===== src/rtl/div_unit.sv =====
`default_nettype none
// ============================================================================
//  Module      : div_unit
//  Description : Iterative restoring divider for DIV/DIVU/REM/REMU. It retires
//                one quotient bit per cycle, so every operation takes a fixed
//                N+2 cycles from start to done.
//  Revision    : 1.0 - initial release
// ============================================================================
module div_unit #(
    parameter int N = 32
) (
    input  logic         clk,
    input  logic         rst_n,
    input  logic         start,
    input  logic [1:0]   op,
    input  logic [N-1:0] dividend,
    input  logic [N-1:0] divisor,
    output logic         busy,
    output logic         done,
    output logic [N-1:0] result
);

    localparam int                 c_cnt_w    = $clog2(N + 1);
    localparam logic [c_cnt_w-1:0] c_cnt_last = c_cnt_w'(N);
    localparam logic [c_cnt_w-1:0] c_cnt_one  = c_cnt_w'(1);
    localparam logic [N-1:0]       c_int_min  = {1'b1, {(N-1){1'b0}}};

    typedef enum logic [1:0] {
        S_IDLE = 2'd0,
        S_ITER = 2'd1,
        S_DONE = 2'd2
    } state_t;

    state_t         r_state_q,  w_state_d;
    logic           r_busy_q,   w_busy_d;
    logic           r_done_q,   w_done_d;
    logic [N-1:0]   r_result_q, w_result_d;
    logic           r_is_rem_q, w_is_rem_d;     // op[1]: remainder requested
    logic           r_div0_q,   w_div0_d;
    logic           r_ovf_q,    w_ovf_d;
    logic           r_qsign_q,  w_qsign_d;
    logic           r_rsign_q,  w_rsign_d;
    logic [N-1:0]   r_dvsr_q,   w_dvsr_d;       // divisor magnitude
    logic [N:0]     r_rem_q,    w_rem_d;        // partial remainder, bit N = borrow
    logic [N-1:0]   r_quo_q,    w_quo_d;        // dividend magnitude / quotient bits
    logic [c_cnt_w-1:0] r_cnt_q, w_cnt_d;

    // Operand decode for the accept cycle; op[0]=0 selects the signed variants.
    logic           w_signed;
    logic           w_dvd_neg;
    logic           w_dvs_neg;
    logic [N-1:0]   w_dvd_mag;
    logic [N-1:0]   w_dvs_mag;

    assign w_signed  = ~op[0];
    assign w_dvd_neg = w_signed & dividend[N-1];
    assign w_dvs_neg = w_signed & divisor[N-1];
    assign w_dvd_mag = w_dvd_neg ? (~dividend + 1'b1) : dividend;
    assign w_dvs_mag = w_dvs_neg ? (~divisor + 1'b1) : divisor;

    // One restoring step: shift the next dividend bit in, trial-subtract.
    logic [N:0]     w_shift;
    logic [N:0]     w_diff;

    assign w_shift = {r_rem_q[N-1:0], r_quo_q[N-1]};
    assign w_diff  = w_shift - {1'b0, r_dvsr_q};

    // The remainder never reaches 2^N between steps, so bit N is only a borrow.
    logic           w_unused_rem_msb;
    assign w_unused_rem_msb = r_rem_q[N];

    // Sign fix-up and special-case overrides applied to the finished iteration.
    logic [N-1:0]   w_quo_fix;
    logic [N-1:0]   w_rem_fix;
    logic [N-1:0]   w_final;

    assign w_quo_fix = r_qsign_q ? (~r_quo_q + 1'b1) : r_quo_q;
    assign w_rem_fix = r_rsign_q ? (~r_rem_q[N-1:0] + 1'b1) : r_rem_q[N-1:0];

    // Divide-by-zero leaves the dividend magnitude in the remainder, and the
    // remainder sign fix-up turns it back into the original dividend.
    always_comb begin
        w_final = r_is_rem_q ? w_rem_fix : w_quo_fix;
        if (r_div0_q && !r_is_rem_q) begin
            w_final = '1;
        end else if (r_ovf_q) begin
            w_final = r_is_rem_q ? '0 : c_int_min;
        end
    end

    // Next-state and datapath update for the IDLE/ITER/DONE sequence.
    always_comb begin
        w_state_d  = r_state_q;
        w_busy_d   = r_busy_q;
        w_done_d   = 1'b0;
        w_result_d = r_result_q;
        w_is_rem_d = r_is_rem_q;
        w_div0_d   = r_div0_q;
        w_ovf_d    = r_ovf_q;
        w_qsign_d  = r_qsign_q;
        w_rsign_d  = r_rsign_q;
        w_dvsr_d   = r_dvsr_q;
        w_rem_d    = r_rem_q;
        w_quo_d    = r_quo_q;
        w_cnt_d    = r_cnt_q;
        case (r_state_q)
            S_IDLE: begin
                if (start) begin
                    w_state_d  = S_ITER;
                    w_busy_d   = 1'b1;
                    w_is_rem_d = op[1];
                    w_div0_d   = (divisor == '0);
                    w_ovf_d    = w_signed && (dividend == c_int_min) && (divisor == '1);
                    w_qsign_d  = w_dvd_neg ^ w_dvs_neg;
                    w_rsign_d  = w_dvd_neg;
                    w_dvsr_d   = w_dvs_mag;
                    w_rem_d    = '0;
                    w_quo_d    = w_dvd_mag;
                    w_cnt_d    = '0;
                end
            end
            S_ITER: begin
                if (r_cnt_q == c_cnt_last) begin
                    w_state_d  = S_DONE;
                    w_result_d = w_final;
                    w_done_d   = 1'b1;
                end else begin
                    if (!w_diff[N]) begin
                        w_rem_d = w_diff;
                        w_quo_d = {r_quo_q[N-2:0], 1'b1};
                    end else begin
                        w_rem_d = w_shift;
                        w_quo_d = {r_quo_q[N-2:0], 1'b0};
                    end
                    w_cnt_d = r_cnt_q + c_cnt_one;
                end
            end
            S_DONE: begin
                w_state_d = S_IDLE;
                w_busy_d  = 1'b0;
            end
            default: begin
                w_state_d = S_IDLE;
                w_busy_d  = 1'b0;
            end
        endcase
    end

    // State register with synchronous active-low reset.
    always_ff @(posedge clk) begin
        if (!rst_n) begin
            r_state_q  <= S_IDLE;
            r_busy_q   <= 1'b0;
            r_done_q   <= 1'b0;
            r_result_q <= '0;
            r_is_rem_q <= 1'b0;
            r_div0_q   <= 1'b0;
            r_ovf_q    <= 1'b0;
            r_qsign_q  <= 1'b0;
            r_rsign_q  <= 1'b0;
            r_dvsr_q   <= '0;
            r_rem_q    <= '0;
            r_quo_q    <= '0;
            r_cnt_q    <= '0;
        end else begin
            r_state_q  <= w_state_d;
            r_busy_q   <= w_busy_d;
            r_done_q   <= w_done_d;
            r_result_q <= w_result_d;
            r_is_rem_q <= w_is_rem_d;
            r_div0_q   <= w_div0_d;
            r_ovf_q    <= w_ovf_d;
            r_qsign_q  <= w_qsign_d;
            r_rsign_q  <= w_rsign_d;
            r_dvsr_q   <= w_dvsr_d;
            r_rem_q    <= w_rem_d;
            r_quo_q    <= w_quo_d;
            r_cnt_q    <= w_cnt_d;
        end
    end

    assign busy   = r_busy_q;
    assign done   = r_done_q;
    assign result = r_result_q;

endmodule
`default_nettype wire


===== config.mk =====
export PLATFORM = ihp-sg13g2
export DESIGN_NAME = div_unit
export DESIGN_NICKNAME = d
export VERILOG_FILES = /design/src/rtl/div_unit.sv
export SDC_FILE = /design/constraint.sdc
export NUM_CORES = 1
export LEC_CHECK = 0
export BUFFER_PORTS_ARGS = -buffer_cell sg13g2_buf_2
export CORE_MARGIN = 24
export CORE_UTILIZATION = 50
export DETAILED_ROUTE_END_ITERATION = 16
export PLACE_DENSITY = 0.77
export SLEW_MARGIN = 40
export SYNTH_ARGS = -nofsm -noshare
export SYNTH_HDL_FRONTEND = slang
export SYNTH_SLANG_ARGS = --single-unit

===== constraint.sdc =====
create_clock -name clk -period 7.29 [get_ports clk]
set_clock_uncertainty 0.2 [all_clocks]
set_input_delay 0.729 -clock clk [delete_from_list [all_inputs] [get_ports clk]]
set_output_delay 0.729 -clock clk [all_outputs]
set_load 0.01 [all_outputs]

# After elaboration in Yosys (flattened, before gate mapping)

Cells that the tools add are included.

Latch bits: 0
Output and inout port bits: 34
Register bits after elaboration: 143
Input bits: 69
Memory bits (writable): 0
Memories kept: 0
Bits in read-only memories: 0

Reduce and logical (&&, ||, !) cells: 13
Bitwise operators: 9
Add/subtract/negate cells: 6
Div/mod/pow operators: 0
Multiply operators: 0
Order comparisons: 0
Equal/unequal tests: 7
Shifts and indexed selects: 0
Mux-type cells: 25

Operators with widths:

| kind                    | number |
|---|---|
| $mux W32                | 13 |
| $add A32 B1 Y32 const B | 4 |
| $not A32 Y32            | 4 |
| $pmux W32 S2            | 2 |
| $eq A32 B32 Y1 const B  | 2 |
| $sub A33 B32 Y33        | 1 |
| $logic_not A32 Y1       | 1 |
| $mux W6                 | 2 |
| $pmux W6 S2             | 1 |
| $reduce_and A2 Y1       | 5 |
| $add A6 B1 Y6 const B   | 1 |
| $eq A6 B6 Y1 const B    | 1 |
| $ne A2 B2 Y1 const B    | 3 |
| $mux W2                 | 2 |
| $pmux W2 S2             | 1 |
| $logic_and A1 B1 Y1     | 3 |
| $mux W1                 | 3 |
| $reduce_and A3 Y1       | 1 |
| $and A1 B1 Y1           | 2 |
| $eq A2 B1 Y1 const B    | 1 |
| $logic_not A2 Y1        | 1 |
| $not A1 Y1              | 2 |
| $pmux W1 S2             | 1 |
| $reduce_bool A2 Y1      | 1 |
| other kinds (2)         | 2 |

# Longest topological paths before layout

Gate-level depths: netlist of run 1.

Depth in word-level cells: 6
Depth in mapped cells: 19
Depth with buffers taken out: 13

# Least setup slack after synthesis of run 1

Ideal clock, no wire load.

Path kind: input-to-reg
From: in divisor[0]
To: reg r_div0_q
Path buffers: 4
Arrival: 2,735 ps
Cell stages on the path: 17
Library setup time: 131 ps
Required time: 6,959 ps
Setup slack: 4,224 ps
Path through: buf_8 > nor4_2 > and4_1 > buf_2 > nand4_1 > nor4_2 > nand4_1 > nor3_2 > nand3_1 > buf_4 > or4_1 > buf_4 > nor3_2 > nand2b_2 > nor3_2 > nand3b_1 > o21ai_1

Word-level cells in the longest chain between the ends: 1

RTL lines:

| item                   | line | RTL |
|---|---|---|
| start: declaration     | 17   | `input logic [N-1:0] divisor,` |
| $logic_not A32 Y1      | 112  | `w_div0_d = (divisor == '0);` |
| end signal: assignment | 171  | `r_div0_q <= w_div0_d;` |
| end: declaration       | 39   | `logic r_div0_q, w_div0_d;` |

No other way between the ends.
A chain may end at the register's enable or synchronous reset.

# Final worst setup path of run 1

From: reg r_rem_q[0]
To: reg r_rem_q[20]

Word-level cells in the longest chain between the ends: 4

RTL lines:

| item                     | line | RTL |
|---|---|---|
| start: declaration       | 44   | `logic [N:0] r_rem_q, w_rem_d;` |
| start signal: assignment | 176  | `r_rem_q <= w_rem_d;` |
| $sub A33 B32 Y33         | 66   | `assign w_diff = w_shift - {1'b0, r_dvsr_q};` |
| $mux W32                 | 128  | `if (!w_diff[N]) begin` |
| $mux W32                 | 123  | `if (r_cnt_q == c_cnt_last) begin` |
| $pmux W32 S2             | 106  | `case (r_state_q)` |

No other way between the ends. The select of a mux whose other input is x is not followed.

==> flow_results.org, run 1 <==
** Power and ir drop
- Switching component of the power :: roughly 480 µW
- Of the total power, combinational logic draws 0.109.
- Internal power consumption :: ~1900 µW
- Of the total power, the share spent switching nets is 0.205.
- Fraction of power consumed by sequential logic :: 0.486
- The analysis attributes to cell leakage a power of roughly 1.1 µW.
- For this design the ratio of total power to cell area is 100 nW/µm².
- VDD sags by at most approximately 0.0017 V.
- Clock power frac :: 0.405

** Global routing
- Total global routing track utilization :: 0.0977
- The number of antenna violations at the first check in global routing was 0.
- Global routing finished with a remaining overflow of 0.
- The via count of the first global-routing pass was approximately 11000.
- Global-route wire length before repair :: ~71000 µm
- Entering global routing, the biggest net connects 17 pins.

** Clocking
- Total CTS buffers :: 49
- Clock-pin slew was measured on the worst setup and hold paths at ~30 ps.
- For the worst-skew pair, the clock arrives at the later sink with an insertion delay of about 380 ps.
- The H-tree was split into 5 levels.
- Buffers added to address setup during post-CTS repair amount to 0.
- After clock tree synthesis, the flow added hold-fix buffers numbering 0.
- Counting every sink on the clock net gives roughly 140.
- TritonCTS built the clock tree.
- The tree is rooted in a sg13g2_buf_8.
- The clock passes through at most 3 buffers.
- Post-cts sizing count :: 0

** Route
- Metal3 layer wire length in the routed design :: 22600 µm
- Average routed wire per standard cell :: between 20 and 30 µm
- Routed wl Metal4 :: about 2100 µm
- The detail route stage leaves a number of antenna-violating nets equal to 0.
- For this block, the routed nets add up to 46100 µm of wire.
- After detailed routing, the wire length on Metal2 is between 20000 and 25000 µm.
- Via count of the routed design :: 11000
- Number of design rule violations left after detail routing :: 0
- DR pass1 iterations :: 4
- The detailed router finished its first iteration with 743 violations.
- Routed via count divided by cell count :: about 6

** Logic synthesis
- After synthesis the netlist holds a flip-flop and latch count of ~140.
- Dividing the synthesized area by the synthesized cell count gives around 13 µm².
- Summed instance area of the synthesized netlist :: around 20000 µm²
- Most common flop cell mapped by yosys :: sg13g2_dfrbpq_1
- Cells after Synth :: 1530
- For this run, the number of Yosys warnings is 1.
- Proportion of synthesized chip area in sequential cells :: 0.347
- In this run, distinct cell masters in the synthesized netlist total 33.

** Timing
- Final-layout worst hold slack :: 107 ps
- Setup slack on the critical path of the routed design comes to 3680 ps.
- Worst-Margin Slew :: between 500 and 600 ps
- Slew Limit Headroom :: 0.795
- Crit path time final :: 3610 ps
- The count of final max-slew check failures came to 0.
- The number of hold-slack violations in the final timing report is 0.
- Setup repair after global routing left no endpoint under its margin.
- After routing, the total negative slack on setup checks comes to 0 ps.
- Final setup violation count :: 0
- The number of max-fanout violations in the final report was 1.
- Dividing the final minimum period by the clock period gives 0.496.
- Highest attainable clock frequency :: 277 MHz

** Worst setup path
- For this run, the slowest stage of the critical path takes 460 ps.
- The worst setup path is launched from a register.
- The critical path is of the register to register type.
- Maximum net fanout on the critical path :: 8
- Arrival time reported for the critical path endpoint :: around 3700 ps
- Family of cells with the greatest summed delay on the critical path :: compound AO/OA/AOI/OAI gates
- Among all stages on the critical path, the largest delay is contributed by sg13g2_a221oi_1.
- The worst setup path is captured at a register.
- Critical-path cell list :: nand2b_1 > a21oi_1 > a221oi_1 > a221oi_1 > nor2_1 > or4_1 > a221oi_1 > o21ai_1 > o21ai_1 > nand3_1 > buf_1 > buf_1 > nand2b_1 > xor2_1 > o21ai_1
- In this run the critical register-to-register path is captured at r_rem_q[20].
- Register-to-register path setup slack :: ~3700 ps
- STA puts the critical path data required time at roughly 7300 ps.
- In this run the critical register-to-register path is launched from r_rem_q[0].
- Buffers and inverters on the worst path :: 2
- Worst r2r path cells :: 15

** Floorplanning
- DIE AREA :: roughly 62000 µm²
- The floorplan has 52 rows.
- The floorplan step defined a core boundary enclosing about 39000 µm².
- Overall die width :: 249 µm
- Die extent in y :: roughly 250 µm
- I/O pin count :: ~100
- Starting utilization of the core area :: 0.513
- During tapcell insertion the tool placed 0 well taps.

** Job
- Max-cap violations in this run came to 0.

** Placed design
- The count of buffers added on input and output ports is about 100.
- Placer congestion estimate :: between 0.5 and 0.6
- In this run the cell area measured after placement is approximately 22000 µm².
- Once detailed placement completed, the half-perimeter wirelength came to between 30000 and 40000 µm.
- Pre-CTS setup slack :: around 3800 ps

** Finish
- Compared with the post-synthesis result, the final layout area differs by 15.5%.
- Final nets :: roughly 1900
- Diodes inserted :: 0
- Proportion of layout cells with a drive suffix above 1 :: 0.0896
- Layout Cell Area excl Fill :: ~23000 µm²

** Worst hold path
- Hold/Removal Path Class :: register to register
- Worst Hold Path EP :: busy
- In this run the most critical hold path is launched from r_state_q[1].
- Worst hold path depth :: 1

** Status
- Run status :: finished, violations left
- Violations in the final reports :: max-fanout violations
[cell usage after synthesis, types with 27 or more instances]
cell	count	area, µm²
sg13g2_nor2_1	156	1130
sg13g2_inv_1	60	327
sg13g2_nand2b_1	45	408
sg13g2_xor2_1	59	856
sg13g2_xnor2_1	129	1870
sg13g2_nor3_1	63	572
sg13g2_nand2_1	166	1200
sg13g2_buf_1	120	871
sg13g2_a21oi_1	124	1120
sg13g2_nor2b_1	58	526
sg13g2_a221oi_1	27	392
sg13g2_dfrbpq_1	143	7010
sg13g2_o21ai_1	199	1810
[placed cells by master (no fill, tap or decap), types with 16 or more instances in the layout]
cell type and n:
sg13g2_a21oi_1 124, sg13g2_nor2b_1 58, sg13g2_buf_2 102, sg13g2_xor2_1 59, sg13g2_o21ai_1 199, sg13g2_inv_1 75, sg13g2_nand4_1 22, sg13g2_xnor2_1 129
sg13g2_nand2_1 166, sg13g2_dfrbpq_1 143, sg13g2_a21o_1 17, sg13g2_nand2b_1 45, sg13g2_nor3_1 63, sg13g2_a221oi_1 27, sg13g2_tiehi 143, sg13g2_buf_16 16
sg13g2_nor2_1 156, sg13g2_nand3_1 22, sg13g2_buf_1 104, sg13g2_buf_8 33
[power groups by stage]
stage / clock (µW) / combinational, µW / sequential (µW)
after global routing: 992 / 282 / 1140
after detailed placement: 0 / 248 / 1140
after floorplan: 0 / 191 / 1120
after global placement: 0 / 244 / 1140
after CTS: 952 / 250 / 1140
final: 947 / 255 / 1140
[kinds of logic (layout without fill, tap and decap cells)]
group | Yosys count | after routing | share of synthesized area
AO/OA/AOI/OAI | 370 | 370 | 0.177
other | 1 | 143 | 0.000359
multiplexers | 3 | 3 | 0.00269
flip-flops | 143 | 143 | 0.347
buffers and inverters | 206 | 330 | 0.0735
XOR/XNOR | 188 | 188 | 0.135
AND/OR/NAND/NOR | 619 | 619 | 0.265
[registers in the layout (all words and copies together) (netlist names)]
name        count
r_dvsr_q       32
r_quo_q        32
done            1
r_rem_q        32
r_ovf_q         1
busy            1
r_cnt_q         6
r_state_q       2
r_qsign_q       1
r_div0_q        1
result         32
r_rsign_q       1
r_is_rem_q      1
[per-layer routing]
| metal | vias to the layer above | track usage | share of wire |
|---|---|---|---|
| Metal5 | - | 0 | 0.00048 |
| Metal4 | 9 | 0.00259 | 0.046 |
| Metal3 | 355 | 0.173 | 0.49 |
| Metal2 | 5019 | 0.219 | 0.46 |
| Metal1 | 5603 | - | - |
[metrics by stage]
stage | total power (µW) | util | instances
after global placement | 1390 | 0.552 | 1732
after detailed placement | 1390 | 0.552 | 1732
after global routing | 2410 | 0.592 | 1796
after CTS | 2340 | 0.592 | 1796
final | 2340 | 0.592 | 1796
after floorplan | 1320 | - | 1672
[cell type report]
cell class	count	area (µm²)
flip-flops and latches	143	7010
inverters	60	327
clock inverters	15	81.6
tie cells	143	1040
repair buffers	206	1680
fillers	2194	16100
clock buffers	49	1500
multi-input cells	1180	11700
[worst max path at each step]
stage	startpoint	cells past startpoint	endpoint
after global placement	r_rem_q[0]	15	r_rem_q[20]
final	r_rem_q[0]	15	r_rem_q[20]
after CTS	r_rem_q[0]	15	r_rem_q[20]
after floorplan	divisor[0]	17	r_div0_q
after detailed placement	r_rem_q[0]	15	r_rem_q[20]
after global routing	r_rem_q[0]	15	r_rem_q[20]
Note: power is estimated with default switching activity, not from simulation.
==> run 2: changes to the inputs <==
==> constraint.sdc (replaced) <==
create_clock -name clk -period 3.7 [get_ports clk]
set_clock_uncertainty 0.2 [all_clocks]
set_input_delay 0.37 -clock clk [delete_from_list [all_inputs] [get_ports clk]]
set_output_delay 0.37 -clock clk [all_outputs]
set_load 0.01 [all_outputs]
==> run 2 against run 1 <==
The run still ends with max-fanout violations unresolved. Combinational power grew 97%. Critical path depth is 1 higher. Global-route usage up 0.060 points. Register-to-register slack got worse by 3400 ps. Count of clock-buffer cells in the layout is the same. Utilization is 0.11 points higher. Non-clock buffer count rose by 5. Die area is the same. Critical path type unchanged.
==> flow_results.org, run 2 (synthesized netlist as in run 1, its figures left out) <==
** Timing
- Of the available clock period, the critical path in the final layout requires 0.920.
- For the pin with the worst max-slew slack, the measured transition is between 600 and 700 ps.
- The routed design could run at a clock period as short as 3400 ps.
- Highest attainable clock frequency :: roughly 290 MHz
- Setup repair after global routing left no endpoint under its margin.
- Setup violations remaining at the end of the flow were counted as 0.
- The number of hold-slack violations in the final timing report came to 0.
- Max-slew violation count :: 0
- Number of max-fanout violations in the final report :: 1
- Measured against its own limit, the worst slew margin works out to 0.744.
- In the final timing run, aggregate negative setup slack is 0 ps.

** Worst setup path
- Critical Setup Path Class :: register to register
- The worst setup path is captured at a register.
- Data on the critical path arrives at its endpoint at between 3000 and 4000 ps.
- Crit path launch type :: register
- For the worst setup path, the data required time is about 3800 ps.
- In this run the worst path has a maximum fanout of 8.
- Counting cells, the worst reg-to-reg path comes to 16.

** Status
- Violations in the final reports :: max-fanout violations
- Run status :: finished, violations left

** Clocking
- Clock tree from TritonCTS :: built
- Clock latency of the later-clocked register in the worst-skew pair :: ~380 ps
- CTS Root Buffer Type :: sg13g2_buf_8
- Post-CTS Setup Repair Bufs :: 0
- CTS saw approximately 140 sinks.
- In this run the number of H-tree levels came out at 5.
- The number of clock buffers added by TritonCTS is between 40 and 50.
- Clk slew on worst S/H paths :: about 30 ps
- Number of buffers between clock root and the deepest sink :: 3

** Floorplanning
- Cell row count :: 52
- Starting utilization of the core area :: 0.513
- The floorplan step set the die width to 249 µm.
- The total area inside the core boundary comes to ~39000 µm².
- In this run the count of I/O pins placed on the die edge is roughly 100.
- The floorplan step defined a die boundary enclosing a little over 60000 µm².
- Tapcell Cnt :: 0
- The die is approximately 250 µm tall.

** Finish
- Final nets :: 1857
- Util after Layout :: 0.593
- Leading cell types in the layout, fill and taps excluded :: sg13g2_o21ai_1, sg13g2_nand2_1, sg13g2_nor2_1
- Layout Cell Area excl Fill :: between 20000 and 25000 µm²
- The repair_antennas step left the layout with diodes totalling 0.
- Proportion of layout cells with a drive suffix above 1 :: 0.0894
- Most common library cell in the layout ignoring fill and taps :: sg13g2_o21ai_1
- Relative to the synthesized area, the layout overhead comes to 15.7%.

** Power and ir drop
- In this run the power density over the cells is roughly 200 nW/µm².
- VDD sags by at most about 0.0086 V.
- Leakage power figure :: approximately 1.1 µW
- Overall power consumption after layout is estimated at about 4600 µW.

** Global routing
- Via count of the first global-routing pass :: ~11000
- Antenna violations before repair :: 0
- Gr ovfl total :: 0
- Total global routing track utilization :: 0.0983
- The first global-routing pass estimated 71400 µm of wire.
- Entering global routing, the biggest net connects 17 pins.

** Route
- Metal2 WL :: around 22000 µm
- Total wirelength of the detailed-routed design :: between 40000 and 50000 µm
- The first detailed-routing pass ran for 5 iterations.
- For this block, the initial DRC count from the detailed router was about 800.
- Routed wl Metal4 :: about 2300 µm
- In the routed design, unresolved DRC markers number 0.
- Using the TritonRoute via totals, the vias-per-cell ratio works out to between 6 and 7.
- Metal3 layer wire length in the routed design :: 22500 µm
- Antenna violation net count after detailed routing :: 0
- Via count of the routed design :: 11000
- Dividing the detail-routed wire length by the instance count gives 25.8 µm.

** Placed design
- After legalization and detailed placement, the total HPWL measured approximately 38000 µm.
- In this run the cell area measured after placement is around 22000 µm².
- Port Buffers :: between 100 and 150
- At the end of routability-driven placement, the weighted congestion stood at 0.541.

** Job
- Max-cap violations in this run came to 0.

** Worst hold path
- The worst hold path passes through 3 cells.
- Hold/Removal Path Class :: input pin to register
==> run 2: cell count changes in the layout (fill, tap and decap cells not counted) <==
cell and change:
sg13g2_buf_1 +4, sg13g2_dlygate4sd3_1 +1
==> run 2: path summary, 6_finish.rpt <==
path	startpoint	end	slack, ps
min	divisor[31]	r_dvsr_q[31]	30
min reg2reg	r_state_q[1]	busy	110
max reg2reg	r_rem_q[0]	r_rem_q[15]	300
max	r_rem_q[0]	r_rem_q[15]	300
==> run 2: timing repair <==
| item | 4_1_cts | 5_1_grt |
|---|---|---|
| gates resized for setup | 0 | 0 |
| hold buffers | 1 | 0 |
| endpoints found under the hold margin | 1 | 0 |
==> run 2: layout make-up <==
class / instances / area (µm²)
clock inverter: 15 / 81.6
timing repair buffer: 211 / 1730
inverter: 60 / 327
clock buffer: 49 / 1500
tie: 143 / 1040
fill: 2158 / 16000
sequential: 143 / 7010
multi-input combinational: 1180 / 11700
==> run 2: routing by layer <==
metal	part of all wire	vias to the layer above	track usage
Metal1	-	5602	-
Metal2	0.47	5010	0.225
Metal3	0.48	361	0.170
Metal4	0.048	9	0.00280
Metal5	0.0014	-	0
==> run 2: worst max-delay path: stages (launching register included) <==
cell,delay (ps)
sg13g2_dfrbpq_1,260
sg13g2_nand2b_1,90
sg13g2_a21oi_1,180
sg13g2_a221oi_1,130
sg13g2_buf_1,150
sg13g2_a221oi_1,390
sg13g2_nor2_1,140
sg13g2_or4_1,240
sg13g2_a221oi_1,300
sg13g2_o21ai_1,190
sg13g2_o21ai_1,90
sg13g2_nand3_1,280
sg13g2_buf_1,240
sg13g2_buf_1,130
sg13g2_nor2_1,80
sg13g2_xnor2_1,90
sg13g2_o21ai_1,90
==> run 2: where the power goes <==
group / switching [µW] / internal (µW)
Clock: 593 / 1290
Combinational: 307 / 196
Sequential: 63.6 / 2170
Total: 964 / 3660
==> run 2: per-stage QoR <==
stage,hold slack (ps),instances,setup slack [ps]
2_1_floorplan,69.8,1672,993
3_3_place_gp,107,1736,509
3_5_place_dp,96.5,1736,322
4_1_cts,0.243,1801,315
5_1_grt,17.8,1801,40.7
6_report,32.1,1801,296
==> run 3: changes to the inputs <==
--- a/config.mk
+++ b/config.mk
@@ -8,8 +8,10 @@
 export BUFFER_PORTS_ARGS = -buffer_cell sg13g2_buf_2
 export CORE_MARGIN = 24
 export CORE_UTILIZATION = 50
+export CTS_CLUSTER_SIZE = 7
 export DETAILED_ROUTE_END_ITERATION = 16
-export PLACE_DENSITY = 0.77
+export PLACE_DENSITY = 0.8
+export SKIP_CTS_REPAIR_TIMING = 1
 export SLEW_MARGIN = 40
 export SYNTH_ARGS = -nofsm -noshare
 export SYNTH_HDL_FRONTEND = slang
==> constraint.sdc (replaced) <==
create_clock -name clk -period 3 [get_ports clk]
set_clock_uncertainty 0.2 [all_clocks]
set_input_delay 0.3 -clock clk [delete_from_list [all_inputs] [get_ports clk]]
set_output_delay 0.3 -clock clk [all_outputs]
set_load 0.01 [all_outputs]
==> run 3 against run 2 <==
The flow still finishes with violations (max-fanout violations). Global-route usage about the same. Die area unchanged. Setup slack worse by 110 ps. Combinational power grew 29%. Sequential cell count stayed put. Final area is 2.3% higher. Sequential power is 23% higher. Critical path type unchanged. First-iteration DRC count is 6.4% lower. Critical path depth decreased by 3.
==> flow_results.org, run 3 (synthesized netlist as in run 1, its figures left out) <==
** Status
- The flow ran to the end, but the final reports show violations.
- The final reports fail on max-fanout violations.

** Route
- In the routed layout, each cell is associated on average with a via count of ~6.
- Metal3 layer wire length in the routed design :: around 23000 µm
- DR pass1 iterations :: 5
- Average routed wire per standard cell :: 25.4 µm
- Number of design rule violations left after detail routing :: 0
- Via count of the routed design :: between 10000 and 15000
- After detailed routing, the wire length on Metal2 is 22000 µm.
- Total wirelength of the detailed-routed design :: 47000 µm
- After the first detailed-routing iteration, the DRC count stood at ~740.
- In this run the remaining antenna-violating nets after routing total 0.
- Wire segments on Metal4 add up to approximately 2400 µm in the final route.

** Clocking
- The tree is rooted in a sg13g2_buf_8.
- The number of clock buffers added by TritonCTS is 49.
- Clock latency of the later-clocked register in the worst-skew pair :: 370 ps
- Number of buffers between clock root and the deepest sink :: 3
- Clock-pin slew was measured on the worst setup and hold paths at about 30 ps.
- TritonCTS built the clock tree.
- H-tree depth reported by CTS :: 5
- Number of sinks on the clock net :: 143

** Finish
- Of the cells placed in the final design, the portion with a size suffix greater than 1 is 0.0896.
- The final layout contains roughly 1900 nets.
- Counting the fill cells in the layout gives approximately 2100.
- The library cell used most frequently in the layout, excluding fill and tap cells, is sg13g2_o21ai_1.
- Compared with the post-synthesis result, the final layout area differs by 18.4%.
- The repair_antennas step left the layout with diodes totalling 0.
- In the layout the commonest cells are sg13g2_o21ai_1, sg13g2_nand2_1, sg13g2_nor2_1.
- Final std cells w/o fill :: 1853

** Global routing
- For this run, the total global-route usage over all layers was measured as 0.0987.
- Antenna violations before repair :: 0
- Via count of the first global-routing pass :: between 10000 and 15000
- Entering global routing, the biggest net connects 17 pins.
- The first global-routing pass estimated between 70000 and 80000 µm of wire.
- Gr ovfl total :: 0

** Worst setup path
- Reg-to-reg critical path startpoint :: r_quo_q[0]
- Worst r2r path cells :: 13
- Required time at the endpoint of the critical path :: slightly above 3000 ps
- Following the worst setup path forward leads to its endpoint at result[31].
- The worst register-to-register path ends at result[31].
- Counting buffers and inverters, the worst setup path is 13 cells deep.
- In this run the worst path has a maximum fanout of 7.
- For this run, the slowest stage of the critical path takes approximately 280 ps.
- Among all stages on the critical path, the largest delay is contributed by sg13g2_nand4_1.
- The worst setup path is launched from a register.
- At the worst endpoint, the arrival time is between 2000 and 3000 ps.
- The signal on the critical path passes through or4_1 > nor4_2 > nand4_1 > nor4_2 > nand4_1 > or4_1 > or3_1 > or3_1 > o21ai_1 > xor2_1 > a21oi_1 > a21oi_1 > a21oi_1.
- Register-to-register path setup slack :: ~190 ps
- The worst setup path is of the register to register kind.
- Family of cells with the greatest summed delay on the critical path :: simple AND/OR/NAND/NOR gates
- The most numerous cell type found on the critical path is sg13g2_a21oi_1.
- The critical path contains buffers and inverters numbering 0 combined.
- Crit. Startpoint :: r_quo_q[0]
- STA classifies the critical path endpoint as a register.

** Floorplanning
- Placeable Area :: approximately 39000 µm²
- Starting utilization of the core area :: 0.513
- In this run the count of I/O pins placed on the die edge is approximately 100.
- Overall die width :: ~250 µm
- The die covers between 60000 and 70000 µm².
- The flow inserted 0 tap cells.
- The floorplan has 52 rows.
- The floorplan step set the die height to between 200 and 250 µm.

** Timing
- The count of final max-slew check failures was 0.
- For the pin with the worst max-slew slack, the measured transition is ~630 ps.
- After layout, the minimum clock period comes to approximately 2800 ps.
- Slew Limit Headroom :: 0.748
- Setup violations remaining at the end of the flow were counted as 0.
- In the final timing run, aggregate negative setup slack is 0 ps.
- The number of hold-slack violations in the final timing report was 0.
- Highest attainable clock frequency :: about 360 MHz
- Number of max-fanout violations in the final report :: 1
- Final worst path period share :: 0.938

** Power and ir drop
- Largest vdd supply drop :: 0.00599 V
- In this run the power density over the cells is between 200 and 250 nW/µm².
- Overall power consumption after layout is estimated at about 5700 µW.
- Leakage power figure :: approximately 1.1 µW

** Placed design
- Number of placed cells counting well taps :: around 1800
- During placement, the flow inserted port buffers numbering about 100.
- The HPWL after detailed placement is about 38000 µm.
- Routability-driven placement finished with a final weighted congestion of about 0.53.

** Job
- Across the run, the number of max-cap violations was 0.

** Worst hold path
- Hold/Removal Path Class :: input pin to register
run 3: cell count changes in the layout (fill, tap and decap cells not counted):
cell,delta
sg13g2_nor2b_1,-1
sg13g2_buf_1,+36
sg13g2_dlygate4sd3_1,+13
sg13g2_buf_8,+2
sg13g2_nor4_1,-1
sg13g2_buf_2,+1
sg13g2_nor4_2,+1
sg13g2_nor2b_2,+1
run 3: worst min-delay path: stages:
cell and delay [ps]:
sg13g2_buf_2 70, sg13g2_xnor2_1 80, sg13g2_nor2_1 70, sg13g2_nor3_1 40
run 3: where the power goes:
| part | internal (µW) | switching [µW] | total, µW |
|---|---|---|---|
| sequential | 2680 | 74.4 | 2760 |
| combinational | 259 | 389 | 648 |
| clock | 1590 | 712 | 2310 |
run 3: layout make-up:
cell class	count	area, µm²	area share
multi-input combinational	1180	11700	0.490
inverter	60	327	0.0136
clock buffer	49	1500	0.0628
clock inverter	15	81.6	0.00341
timing repair buffer	263	2260	0.0942
tie	143	1040	0.0433
sequential	143	7010	0.293
run 3: worst min path at each step:
stage	startpoint	end	slack [ps]	cells after the start
finish	divisor[21]	r_dvsr_q[21]	7	4
global route	divisor[21]	r_dvsr_q[21]	4	4
CTS	op[1]	r_is_rem_q	-90	3
detailed placement	r_state_q[1]	busy	90	1
global placement	r_state_q[1]	busy	90	1
floorplan	r_state_q[1]	busy	70	1
run 3: routing by layer:
metal | up-vias | share of wire | track usage
Metal1 | 5717 | - | -
Metal5 | - | 0.000085 | 0
Metal2 | 5132 | 0.47 | 0.228
Metal3 | 404 | 0.48 | 0.170
Metal4 | 2 | 0.052 | 0.00259
run 3: metrics by stage:
step	util	instance area, µm²	hold WS (ps)	setup slack, ps
final	0.607	23900	6.52	185
after global routing	0.607	23900	3.73	-9.19
after floorplan	-	21200	69.8	363
after CTS	0.600	23700	-94.3	166
after global placement	0.560	22100	93.0	204
after detailed placement	0.560	22100	88.8	78.4
